## src/rtl/mem_port_arbiter_pkg.sv

```systemverilog
// Shared widths, port-owner encoding and starvation defaults for mem_port_arbiter.
// The optional posted write buffer is compiled in with MEM_WBUF_EN.
`ifndef ISIZE
`define ISIZE 16
`endif
`ifndef DSIZE
`define DSIZE 32
`endif

package mem_port_arbiter_pkg;

  localparam int unsigned AW                   = `ISIZE;
  localparam int unsigned DW                   = `DSIZE;
  localparam int unsigned STARVE_LIMIT_DEFAULT = 4;
  localparam int unsigned STARVE_CNT_W         = 4;
  localparam logic [STARVE_CNT_W-1:0] STARVE_MAX = 4'd15;

  typedef enum logic [2:0] {
    OWN_IDLE   = 3'd0,
    OWN_IFETCH = 3'd1,
    OWN_DREAD  = 3'd2,
    OWN_DWRITE = 3'd3,
    OWN_DRAIN  = 3'd4
  } owner_e;

  // Saturating count of consecutive cycles the fetch side asked and lost.
  function automatic logic [STARVE_CNT_W-1:0] starve_next(
    input logic [STARVE_CNT_W-1:0] cnt,
    input logic                    lost
  );
    logic [STARVE_CNT_W-1:0] res;
    res = '0;
    if (lost) begin
      res = (cnt == STARVE_MAX) ? STARVE_MAX : cnt + 4'd1;
    end
    return res;
  endfunction

endpackage

```

## src/rtl/mem_port_arbiter_wbuf.sv

```systemverilog
// Single-entry posted write buffer (address, data, valid) used by mem_port_arbiter.
// Only instantiated when MEM_WBUF_EN is defined.
module mem_wbuf
  import mem_port_arbiter_pkg::*;
(
  input  logic          clk,
  input  logic          rst,
  input  logic          load_i,
  input  logic          drain_i,
  input  logic [AW-1:0] addr_i,
  input  logic [DW-1:0] data_i,
  output logic          valid_o,
  output logic [AW-1:0] addr_o,
  output logic [DW-1:0] data_o
);

  logic          valid_q;
  logic [AW-1:0] addr_q;
  logic [DW-1:0] data_q;

  // A load only happens with the entry empty, so it never collides with a drain.
  always_ff @(posedge clk or negedge rst) begin
    if (!rst) begin
      valid_q <= 1'b0;
      addr_q  <= '0;
      data_q  <= '0;
    end else if (load_i) begin
      valid_q <= 1'b1;
      addr_q  <= addr_i;
      data_q  <= data_i;
    end else if (drain_i) begin
      valid_q <= 1'b0;
    end
  end

  assign valid_o = valid_q;
  assign addr_o  = addr_q;
  assign data_o  = data_q;

endmodule

```

## src/rtl/mem_port_arbiter.sv

```systemverilog
// Arbitrates an instruction-fetch port and a data port onto one shared memory port,
// with fetch starvation protection. Define MEM_WBUF_EN for the posted write buffer.
module mem_port_arbiter
  import mem_port_arbiter_pkg::*;
#(
  parameter int unsigned STARVE_LIMIT = STARVE_LIMIT_DEFAULT
) (
  input  logic              clk,
  input  logic              rst,
  input  logic              i_req,
  input  logic [`ISIZE-1:0] i_addr,
  output logic              i_ack,
  output logic [`DSIZE-1:0] i_rdata,
  output logic              i_rvalid,
  input  logic              d_req,
  input  logic              d_wen,
  input  logic [`ISIZE-1:0] d_addr,
  input  logic [`DSIZE-1:0] d_wdata,
  output logic              d_ack,
  output logic [`DSIZE-1:0] d_rdata,
  output logic              d_rvalid,
  output logic              m_wen,
  output logic [`ISIZE-1:0] m_addr,
  output logic [`DSIZE-1:0] m_wdata,
  input  logic [`DSIZE-1:0] m_rdata
);

  localparam logic [STARVE_CNT_W-1:0] LIMIT = STARVE_CNT_W'(STARVE_LIMIT);

  logic          wb_valid;
  logic [AW-1:0] wb_addr;
  logic [DW-1:0] wb_data;

`ifdef MEM_WBUF_EN
  localparam logic WBUF = 1'b1;
  logic wb_load;
  logic wb_drain;

  mem_wbuf u_wbuf (
    .clk     (clk),
    .rst     (rst),
    .load_i  (wb_load),
    .drain_i (wb_drain),
    .addr_i  (d_addr),
    .data_i  (d_wdata),
    .valid_o (wb_valid),
    .addr_o  (wb_addr),
    .data_o  (wb_data)
  );
`else
  localparam logic WBUF = 1'b0;
  assign wb_valid = 1'b0;
  assign wb_addr  = '0;
  assign wb_data  = '0;
`endif

  owner_e                  owner_q;
  owner_e                  grant;
  logic [STARVE_CNT_W-1:0] cnt_q;
  logic [STARVE_CNT_W-1:0] cnt_d;
  logic                    i_fwd_q;
  logic                    d_fwd_q;
  logic [DW-1:0]           i_rdata_q;
  logic [DW-1:0]           d_rdata_q;

  logic fwd_i;
  logic fwd_d;
  logic i_port;
  logic d_port;
  logic i_free;
  logic d_free;
  logic starve;

  assign fwd_i  = wb_valid && (wb_addr == i_addr);
  assign fwd_d  = wb_valid && (wb_addr == d_addr);
  assign starve = (cnt_q >= LIMIT);

  // Which requests need the shared port and which complete without it
  // (buffered write into an empty entry, or a read hitting the buffer).
  assign d_port = d_req && (d_wen ? (!WBUF || wb_valid) : !fwd_d);
  assign d_free = d_req && !d_port;
  assign i_port = i_req && !fwd_i;
  assign i_free = i_req && fwd_i;

  always_comb begin
    grant = OWN_IDLE;
    i_ack = 1'b0;
    d_ack = 1'b0;
    if (d_port && !(i_port && starve)) begin
      if (!d_wen) begin
        grant = OWN_DREAD;
        d_ack = 1'b1;
      end else if (WBUF) begin
        grant = OWN_DRAIN;
      end else begin
        grant = OWN_DWRITE;
        d_ack = 1'b1;
      end
    end else if (i_port) begin
      grant = OWN_IFETCH;
      i_ack = 1'b1;
    end else if (wb_valid) begin
      grant = OWN_DRAIN;
    end
    if (d_free) begin
      d_ack = 1'b1;
    end
    if (i_free) begin
      i_ack = 1'b1;
    end
    if (!rst) begin
      grant = OWN_IDLE;
      i_ack = 1'b0;
      d_ack = 1'b0;
    end
  end

  always_comb begin
    m_wen   = (grant == OWN_DWRITE) || (grant == OWN_DRAIN);
    m_wdata = (grant == OWN_DRAIN) ? wb_data : d_wdata;
    case (grant)
      OWN_DREAD, OWN_DWRITE: m_addr = d_addr;
      OWN_DRAIN:             m_addr = wb_addr;
      default:               m_addr = i_addr;
    endcase
  end

`ifdef MEM_WBUF_EN
  assign wb_load  = d_ack && d_wen;
  assign wb_drain = (grant == OWN_DRAIN);
`endif

  assign cnt_d = starve_next(cnt_q, i_req && !i_ack);

  always_ff @(posedge clk or negedge rst) begin
    if (!rst) begin
      owner_q   <= OWN_IDLE;
      cnt_q     <= '0;
      i_fwd_q   <= 1'b0;
      d_fwd_q   <= 1'b0;
      i_rdata_q <= '0;
      d_rdata_q <= '0;
    end else begin
      owner_q <= grant;
      cnt_q   <= cnt_d;
      i_fwd_q <= i_free;
      d_fwd_q <= d_free && !d_wen;
      if (i_ack) begin
        i_rdata_q <= fwd_i ? wb_data : m_rdata;
      end
      if (d_ack && !d_wen) begin
        d_rdata_q <= fwd_d ? wb_data : m_rdata;
      end
    end
  end

  // The registered owner marks the cycle after a port read; buffer hits use their own flags.
  assign i_rvalid = (owner_q == OWN_IFETCH) || i_fwd_q;
  assign d_rvalid = (owner_q == OWN_DREAD) || d_fwd_q;
  assign i_rdata  = i_rdata_q;
  assign d_rdata  = d_rdata_q;

endmodule

```

## config.mk

```make
export PLATFORM = ihp-sg13g2
export DESIGN_NAME = mem_port_arbiter
export DESIGN_NICKNAME = d
export VERILOG_FILES = /design/src/rtl/mem_port_arbiter_pkg.sv /design/src/rtl/mem_port_arbiter_wbuf.sv /design/src/rtl/mem_port_arbiter.sv
export SDC_FILE = /design/constraint.sdc
export NUM_CORES = 1
export LEC_CHECK = 0
export BUFFER_PORTS_ARGS = -buffer_cell sg13g2_buf_2
export CAP_MARGIN = 10
export CORE_MARGIN = 20
export CORE_UTILIZATION = 45
export CTS_BUF_LIST = sg13g2_buf_2 sg13g2_buf_4 sg13g2_buf_8
export CTS_CLUSTER_SIZE = 4
export DETAILED_ROUTE_END_ITERATION = 10
export PLACE_DENSITY = 0.83
export SYNTH_ARGS = -nofsm -noshare
export SYNTH_HDL_FRONTEND = slang
export SYNTH_SLANG_ARGS = --single-unit
```

## constraint.sdc

```tcl
create_clock -name clk -period 1.37 [get_ports clk]
set_input_delay 0.137 -clock clk [delete_from_list [all_inputs] [get_ports clk]]
set_output_delay 0.137 -clock clk [all_outputs]
set_load 0.005 [all_outputs]
```

### Yosys cells after proc, flatten, opt, wreduce, memory -nomap -nowiden

Index checks and enable logic that the tools add are counted.

* register bits after elaboration: 71
* word-level logic and storage cells: 34

* add/subtract/negate cells: 1
* $lt $le $gt $ge: 1
* eq/ne operators: 6
* mux-type cells: 13
* reduce and logical (&&, ||, !) cells: 9

Operators by type and width (number)
* two-way mux 32 bit: 1
* case mux 16 bit (2 select lines): 1
* == test 3 x 2 -> 1 bit (second input constant): 3
* two-way mux 4 bit: 2
* two-way mux 1 bit: 7
* two-way mux 3 bit: 2
* adder 4 x 1 -> 4 bit (second input constant): 1
* == test 4 bit (second input constant): 1
* greater-or-equal comparator 4 x 3 -> 1 bit (second input constant): 1
* logical AND 1 bit: 4
* == test 3 x 1 -> 1 bit (second input constant): 1
* == test 3 bit (second input constant): 1
* logical NOT 1 bit: 3
* OR reduction 2 bit: 1
* logical OR 1 bit: 1

### Depth between registers and ports, before layout

Gate-level depths: netlist of the first run.

* depth in word-level cells: 9
* mapped depth: 5
* gate-level depth less buffers: 3

### Least setup slack after synthesis of the first run

No wires, ideal clock.

* path type: reg2reg
* start point: reg cnt_q[2]
* end point: reg d_rdata_q[0], in the netlist d_rdata[0]
* library setup time: 0.122 ns
* arrival: 0.827 ns
* path slack: 0.421 ns
* cell stages (with the launch flop): 6
* buffers on the path: 2
* period minus slack after synthesis: 0.949 ns
* path through: dfrbpq_1 o21ai_1 and4_1 buf_8 buf_16 mux2_1

* longest elaborated chain between the ends: 7

Ends and longest elaborated chain
* start, declared: line mem_port_arbiter.sv:59 `logic [STARVE_CNT_W-1:0] cnt_q;`
* start signal, assigned: line mem_port_arbiter.sv:145 `cnt_q <= cnt_d;`
* greater-or-equal comparator 4 x 3 -> 1 bit: line mem_port_arbiter.sv:76 `assign starve = (cnt_q >= LIMIT);`
* logical AND 1 bit: line mem_port_arbiter.sv:89 `if (d_port && !(i_port && starve)) begin`
* logical NOT 1 bit: line mem_port_arbiter.sv:89
* logical AND 1 bit: line mem_port_arbiter.sv:89
* two-way mux 1 bit: line mem_port_arbiter.sv:89
* two-way mux 1 bit: line mem_port_arbiter.sv:111 `if (!rst) begin`
* logical AND 1 bit: line mem_port_arbiter.sv:151 `if (d_ack && !d_wen) begin`
* end signal, assigned: line mem_port_arbiter.sv:152 `d_rdata_q <= fwd_d ? wb_data : m_rdata;`
* end, declared: line mem_port_arbiter.sv:64 `logic [DW-1:0] d_rdata_q;`

Every way passes these cells.
A chain may end at the register's enable or synchronous reset.

### Final worst setup path of the first run

* start point: reg cnt_q[3]
* end point: out m_addr[3]

* longest elaborated chain between the ends: 9
* elaborated cells on any way between the ends: 11
* those cells by class: order compare: 1; eq/ne: 3; mux: 3; reduce/logical: 4

Ends and longest elaborated chain
* greater-or-equal comparator 4 x 3 -> 1 bit *: line mem_port_arbiter.sv:76
* logical AND 1 bit *: line mem_port_arbiter.sv:89
* logical NOT 1 bit *: line mem_port_arbiter.sv:89
* logical AND 1 bit *: line mem_port_arbiter.sv:89
* two-way mux 3 bit *: line mem_port_arbiter.sv:89
* two-way mux 3 bit *: line mem_port_arbiter.sv:111
* == test 3 x 2 -> 1 bit: line mem_port_arbiter.sv:121 `case (grant)`
* OR reduction 2 bit: line mem_port_arbiter.sv:121
* case mux 16 bit (2 select lines) *: line mem_port_arbiter.sv:121
* end, declared: line mem_port_arbiter.sv:23 `` output logic [`ISIZE-1:0] m_addr, ``

Mark *: on every way between the ends. The rest lies on a longest branch, timed or not.

==> impl_metrics.toml, run 1 <==
[status]
status = "finished with violations"
violations = "fanout limit, setup timing"

[synth]
ys_types = 21
seq_area_frac_synth_pct = 60.93
yosysWarnings = 1
synth_nets = 319
netlist_area_sq_um = 5628
syn_area_per_cell_sq_um = 25.82
syn_inst = 218
ys_ff_latch = 70

[timing]
worst_slack_ns = -0.04331
final-hold-violation-count = 0
setup_viol = 16
rsz0062_at_grt = "yes"
tightest_slew_ns = 0.2413
skew_ns = 0.001990
finalCritPeriodShare_pct = 103.2
max_freq_mhz = 707.6
holdWs_ns = 0.01584
period_needed_ns = 1.413
final_max_slew_viol_count = 0
tns_ns = -0.4508
slew_headroom_pct = 90.38
drv_fanout = 1

[floorplan]
num_io_pins = 218
start_util_pct = 47.75
fp.dieW_um = 151.8
coreArea_sq_um = 11790
dieArea_sq_um = 23050
tapcell.inserted = 0
rows = 28
dieHeight_um = 151.8

[detailed_routing]
metal4_length_um = 112
vias = 2288
first_pass_iters = 4
drtIter0Drc = 87
wl_per_cell_um = 31.51
wl_mm = 13.27
dr.max_layer_used = "Metal4"
ant_nets = 0
drc = 0
metal2_length_mm = 7.853
wl_metal3_mm = 5.299
vias_per_cell = 5.435

[placement]
post-place-cells = 353
place_hpwl_mm = 10.18
dpl_cell_area_sq_um = 6726
place_congestion = 0.5857
io_buffer_count = 153

[setup_path]
cpPeakStageDelay_ns = 0.24
endpoint_kind = "output pin"
critPathCapture = "m_addr[3]"
cp_slowest_cell = "and3_2"
arrival_ns = 1.28
crit_chain = "o21ai_1 > and3_2 > buf_8 > mux2_1 > buf_2"
timing.rr.end = "d_rdata[17]"
setup.worst_path.class = "reg -> out"
path_max_fanout = 7
critPathLaunch = "cnt_q[3]"
cp.required_ns = 1.23
r2r-start = "cnt_q[3]"
regToRegSetupSlack_ns = 0.06
rr_worst_depth = 8
cp-start-kind = "flop"

[power_and_ir_drop]
p_per_area_nw_per_um2 = 723.9
power_leakage_nw = 322.2
vdd_drop_max_uv = 10660

[finish]
drive_gt1_share_pct = 45.13
diodes = 0
final_cell_area_sq_um = 7853
layoutNonFillerInstCount = 421
area_delta_synth_final_pct = 39.52
utilization_pct = 66.63
nets = 514

[cts]
cts_tree = "built"
cts_buffers = 17
clk_latency_ns = 0.33
cts_sinks = 70
clock_path_buffers = 2
clock-root-buffer = "buf_4"
cts-htree-levels = 4
cts.clk_slew.worst_paths_ns = 0.03

[global_route]
grtUsageTotal_pct = 7.719
grt_max_degree = 17
grt_overflow = 0
grt_pass1_wl_mm = 19.30
grt_pass1_vias = 2553
antenna_found_initial = 0

[flow_run]
max_cap_viol_count = 0

[worst_hold_path]
min_path_type = "in -> reg"
synth_stat cells (all sizes together):
library cell / instances / share of area, %
a21o: 1 / 0.23
a21oi: 3 / 0.48
and2: 2 / 0.32
and3: 1 / 0.23
and4: 1 / 0.26
buf: 42 / 9.1
dfrbpq: 70 / 61
inv: 3 / 0.29
mux2: 80 / 26
nand2: 2 / 0.26
nand3: 2 / 0.32
nor2: 2 / 0.26
nor2b: 3 / 0.48
nor3: 3 / 0.48
nor4: 2 / 0.39
o21ai: 1 / 0.16
per-layer routing:
layer,track usage [%],vias to the layer above
Metal5,0,-
Metal4,0.3146,0
Metal3,11.14,38
Metal2,20.63,1072
Metal1,-,1178
report_power, final:
group | switching [mW] | total [mW] | internal [mW]
combinational | 0.299 | 0.854 | 0.555
clock | 0.569 | 1.47 | 0.901
sequential | 0.133 | 3.36 | 3.23
layout by cell type (no fill, tap or decap), types with 3 or more instances in the layout:
cell type / count
buf_1: 20
buf_2: 157
buf_4: 4
buf_8: 22
dfrbpq_1: 68
dlygate4sd3_1: 32
inv_1: 13
mux2_1: 78
nor2b_1: 3
nor3_1: 3
worst min path at each step:
stage / endpoint / startpoint / cells past startpoint
2_1_floorplan: cnt_q[0] / rst / 0
3_3_place_gp: m_wdata[22] / d_wdata[22] / 0
3_5_place_dp: m_wdata[22] / d_wdata[22] / 0
4_1_cts: d_rdata[25] / m_rdata[25] / 2
5_1_grt: d_rdata[3] / m_rdata[3] / 2
6_report: i_rdata[3] / m_rdata[3] / 2
flip-flops by register name, summed over array words and instances, names as in the netlist:
name	cells
d_rdata	32
i_rdata	32
cnt_q	4
owner_q	2
critical path: cells and delay by family, from the launching register on:
kind	cells	cell delay, ns
AOI/OAI and AO/OA	1	0.13
and+or+nand+nor	1	0.24
buffers and inverters	2	0.20
DFF	1	0.20
muxes	1	0.17
kinds of logic (layout without fill, tap and decap cells):
| kind of cell | Yosys count | in the layout | synth area share (%) |
|---|---|---|---|
| compound gates | 5 | 5 | 0.8704 |
| buf+inv | 45 | 248 | 9.349 |
| flops | 70 | 70 | 60.93 |
| mux | 80 | 80 | 25.85 |
| simple gates | 18 | 18 | 2.998 |
repair_timing:
item                                    4_1_cts  5_1_grt
setup buffers                                 6        4
endpoints found under the setup margin       15       34
pin swaps                                     2        2
hold buffers                                 25        7
endpoints found under the hold margin        36        7
gates resized for setup                      10        8
final cells by class:
| cell class | instances | area (sq um) |
|---|---|---|
| inverter | 3 | 16.33 |
| fill | 525 | 3934 |
| sequential | 70 | 3433 |
| clock inverter | 10 | 54.43 |
| clock buffer | 17 | 391.9 |
| multi-input combinational | 103 | 1680 |
| timing repair buffer | 218 | 2277 |
metrics by stage:
stage	setup slack (ns)	power, mW
after floorplan	0.4214	3.694
after global placement	0.1583	4.145
after detailed placement	0.1038	4.170
after CTS	-0.001206	5.704
after global routing	-0.1028	5.894
final	-0.04331	5.685
(Power assumes the default switching activity.)
==> inputs of run 2 (changes only) <==
- CORE_UTILIZATION: 45 -> 41
- PLACE_DENSITY: 0.83 -> 0.8
- clock period: 1.37 -> 1.2 ns (I/O delays scaled with it)
==> impl_metrics.toml, run 2 (same netlist as run 1, synthesis figures left out) <==
[placement]
post-place-cells = 353
dpl_cell_area_sq_um = 6795
io_buffer_count = 153
place_congestion = 0.5618
place_hpwl_mm = 10.53
dp_slack_ns = 0.07575

[detailed_routing]
wl_mm = 13.50
wl_metal3_mm = 5.378
ant_nets = 0
drtIter0Drc = 77
vias = 2256
metal4_length_um = 230
first_pass_iters = 4
drc = 0
vias_per_cell = 5.271
wl_per_cell_um = 31.54
metal2_length_mm = 7.889

[global_route]
grt_max_degree = 17
grt_overflow = 0
grt_pass1_wl_mm = 19.02
grtUsageTotal_pct = 7.309
antenna_found_initial = 0
grt_pass1_vias = 2495

[power_and_ir_drop]
total_power_mw = 6.475
p_per_area_nw_per_um2 = 809.6
vdd_drop_max_uv = 6979
power_leakage_nw = 406.8

[setup_path]
regToRegSetupSlack_ns = 0.06
cp_slowest_cell = "and3_2"
cp.required_ns = 1.08
setup.worst_path.class = "reg -> out"
crit_chain = "o21ai_1 > and3_2 > buf_8 > mux2_1 > buf_2"
cpPeakStageDelay_ns = 0.21
arrival_ns = 1.20
cp-start-kind = "flop"
endpoint_kind = "output pin"
path_max_fanout = 8

[finish]
nets = 521
area_delta_synth_final_pct = 42.10
final_cell_mix = "buf_2 (158), mux2_1 (78), dfrbpq_1 (68)"
final_common_cell = "buf_2"
layoutNonFillerInstCount = 428
utilization_pct = 60.47
final_cell_area_sq_um = 7998
diodes = 0
drive_gt1_share_pct = 44.63

[floorplan]
rows = 30
start_util_pct = 42.55
num_io_pins = 218
dieHeight_um = 157.2
coreArea_sq_um = 13230
dieArea_sq_um = 24700
fp.dieW_um = 157.2
tapcell.inserted = 0

[cts]
clk_latency_ns = 0.33
cts_buffers = 17
clock_path_buffers = 2
cts-htree-levels = 4
cts.clk_slew.worst_paths_ns = 0.03
cts_sinks = 70
clock-root-buffer = "buf_4"
cts_tree = "built"

[timing]
period_needed_ns = 1.323
slew_headroom_pct = 91.09
skew_ns = 0.003934
tightest_slew_ns = 0.2233
holdWs_ns = 0.02497
drv_fanout = 1
final_max_slew_viol_count = 0
setup_viol = 17
rsz0062_at_grt = "yes"
finalCritPeriodShare_pct = 110.3
max_freq_mhz = 755.6
final-hold-violation-count = 0
tns_ns = -1.943
worst_slack_ns = -0.1234

[status]
violations = "fanout limit, setup timing"
status = "finished with violations"

[worst_hold_path]
min_path_type = "in -> async"

[flow_run]
max_cap_viol_count = 0
==> run 2: changes by cell type in the layout (fill, tap and decap cells not counted), sizes merged <==
| cell | change |
|---|---|
| dlygate4sd3 | +1 |
| buf | +6 |
==> run 2: worst paths after layout <==
kind | startpoint | end | depth (start not counted)
hold / removal | rst | owner_q[0] | 1
min in group clk | i_req | cnt_q[0] | 3
max in group asynchronous | rst | d_rdata[2] | 4
setup reg to reg | cnt_q[3] | i_rdata[24] | 7
hold reg to reg | d_rdata[11] | d_rdata[11] | 1
setup / recovery | cnt_q[3] | m_addr[0] | 5
==> run 2: cell type report <==
class	count	area, sq um
clock buffer	17	391.9
clock inverter	10	54.43
fill	625	5229
inverter	3	16.33
multi-input combinational	103	1680
sequential	70	3433
timing repair buffer	225	2422
==> run 2: repair_timing <==
action,CTS,global route
hold buffers,33,0
pin swaps,3,3
resized for setup,8,5
setup buffers,8,11
endpoints found under the hold margin,65,0
endpoints found under the setup margin,18,51
==> run 2: layer usage <==
metal / track usage, % / up-vias / part of all wire (%)
Metal5: 0 / - / 0
Metal2: 19.70 / 1021 / 58
Metal1: - / 1198 / -
Metal3: 10.42 / 37 / 40
Metal4: 0.2444 / 0 / 1.7
==> run 2: report_power, final <==
part | total, mW | internal (mW) | switching (mW)
Clock | 1.66 | 1.03 | 0.630
Combinational | 0.981 | 0.648 | 0.333
Sequential | 3.84 | 3.69 | 0.150
Total | 6.47 | 5.36 | 1.11
==> run 2: critical path: cells and delay by family, from the launching register on <==
family / cells / cell delay [ns]
compound gates: 1 / 0.12
buf+inv: 2 / 0.20
flops: 1 / 0.19
mux: 1 / 0.16
simple gates: 1 / 0.21
==> inputs of run 3 (changes only) <==
- ABC_CLOCK_PERIOD_IN_PS: not set -> 1200
- HOLD_SLACK_MARGIN: not set -> 0.06
==> impl_metrics.toml, run 3 (same netlist as run 1, synthesis figures left out) <==
[status]
status = "finished with violations"
violations = "fanout limit, setup timing"

[cts]
clock-root-buffer = "buf_4"
cts.clk_slew.worst_paths_ns = 0.03
clock_path_buffers = 2
cts_tree = "built"
clk_latency_ns = 0.33
cts-htree-levels = 4
cts_sinks = 70
cts_buffers = 17

[finish]
nets = 523
final_common_cell = "buf_2"
seq_area_sq_um = 3433
fillers = 625
area_delta_synth_final_pct = 42.68
multi_input_area_sq_um = 1680
diodes = 0
drive_gt1_share_pct = 44.42
final_cell_mix = "buf_2 (158), mux2_1 (78), dfrbpq_1 (68)"

[floorplan]
dieArea_sq_um = 24700
start_util_pct = 42.55
rows = 30
dieHeight_um = 157.2
tapcell.inserted = 0
num_io_pins = 218
coreArea_sq_um = 13230
fp.dieW_um = 157.2

[global_route]
grtUsageTotal_pct = 7.329
antenna_found_initial = 0
grt_overflow = 0
grt_max_degree = 17
grt_pass1_vias = 2506
grt_pass1_wl_mm = 19.07

[timing]
drv_fanout = 1
finalCritPeriodShare_pct = 110.0
slew_headroom_pct = 91.09
rsz0062_at_grt = "yes"
max_freq_mhz = 757.7
final-hold-violation-count = 0
final_max_slew_viol_count = 0
tightest_slew_ns = 0.2233
setup_viol = 17
tns_ns = -1.886
skew_ns = 0.003596
period_needed_ns = 1.320
holdWs_ns = 0.1465
worst_slack_ns = -0.1199

[detailed_routing]
vias = 2263
wl_mm = 13.55
wl_metal3_mm = 5.394
first_pass_iters = 4
vias_per_cell = 5.263
drtIter0Drc = 80
drc = 0
wl_per_cell_um = 31.51
metal2_length_mm = 7.931
metal4_length_um = 225
ant_nets = 0

[setup_path]
arrival_ns = 1.20
endpoint_kind = "output pin"
cp-start-kind = "flop"
cp.required_ns = 1.08
path_max_fanout = 8
setup.worst_path.class = "reg -> out"

[flow_run]
max_cap_viol_count = 0

[placement]
place_congestion = 0.5618
io_buffer_count = 153
place_hpwl_mm = 10.53

[power_and_ir_drop]
total_power_mw = 6.478
power_leakage_nw = 405.2
vdd_drop_max_uv = 7074
p_per_area_nw_per_um2 = 806.7

[worst_hold_path]
min_path_type = "in -> async"
run 3: cell count changes in the layout (fill, tap and decap cells not counted):
cell           delta
dlygate4sd3_1     +2
run 3: cell type report:
class                           instances  share of cell area [%]
Clock buffer                           17                   4.880
Clock inverter                         10                  0.6778
Inverter                                3                  0.2033
Multi-Input combinational cell        103                   20.92
Sequential cell                        70                   42.75
Timing Repair Buffer                  227                   30.57
run 3: final timing paths:
kind | from | to | slack, ns | cells past startpoint
setup / recovery | cnt_q[2] | m_addr[0] | -0.12 | 5
hold / removal | rst | d_rdata[0] | 0.15 | 2
setup reg to reg | cnt_q[2] | i_rdata[24] | 0.06 | 7
hold reg to reg | d_rdata[11] | d_rdata[11] | 0.32 | 1
max in group asynchronous | rst | d_rdata[2] | 0.54 | 4
min in group clk | d_req | owner_q[1] | 0.17 | 4
run 3: power by group:
group          internal, mW  switching (mW)
clock network          1.03           0.630
registers              3.69           0.150
logic                 0.651           0.333
total                  5.36            1.11
run 3: worst max-delay path, stage by stage, from the launching register on:
cell	delay, ns
dfrbpq_2	0.19
o21ai_1	0.12
and3_2	0.21
buf_8	0.11
mux2_1	0.16
buf_2	0.09
run 3: per-stage QoR:
step	worst slack (ns)	instances	area (sq um)	utilization [%]
final	-0.1199	430	8031	60.71
after floorplan	0.2514	218	5628	-
after CTS	-0.1260	423	7938	60.01
after global placement	0.1204	353	6795	51.37
after detailed placement	0.07575	353	6795	51.37
after global routing	-0.1981	430	8031	60.71
run 3: timing repair:
action	CTS	global route
gates resized for setup	8	5
pin swaps	3	4
hold buffers	35	0
gates cloned	0	0
setup buffers	8	11
endpoints found under the setup margin	18	51
hold endpoints to repair	71	0
run 3: per-layer routing:
metal | vias up | GRT usage (%) | share of wire, %
Metal3 | 41 | 10.50 | 40
Metal1 | 1202 | - | -
Metal2 | 1020 | 19.70 | 59
Metal5 | - | 0 | 0
Metal4 | 0 | 0.2444 | 1.7
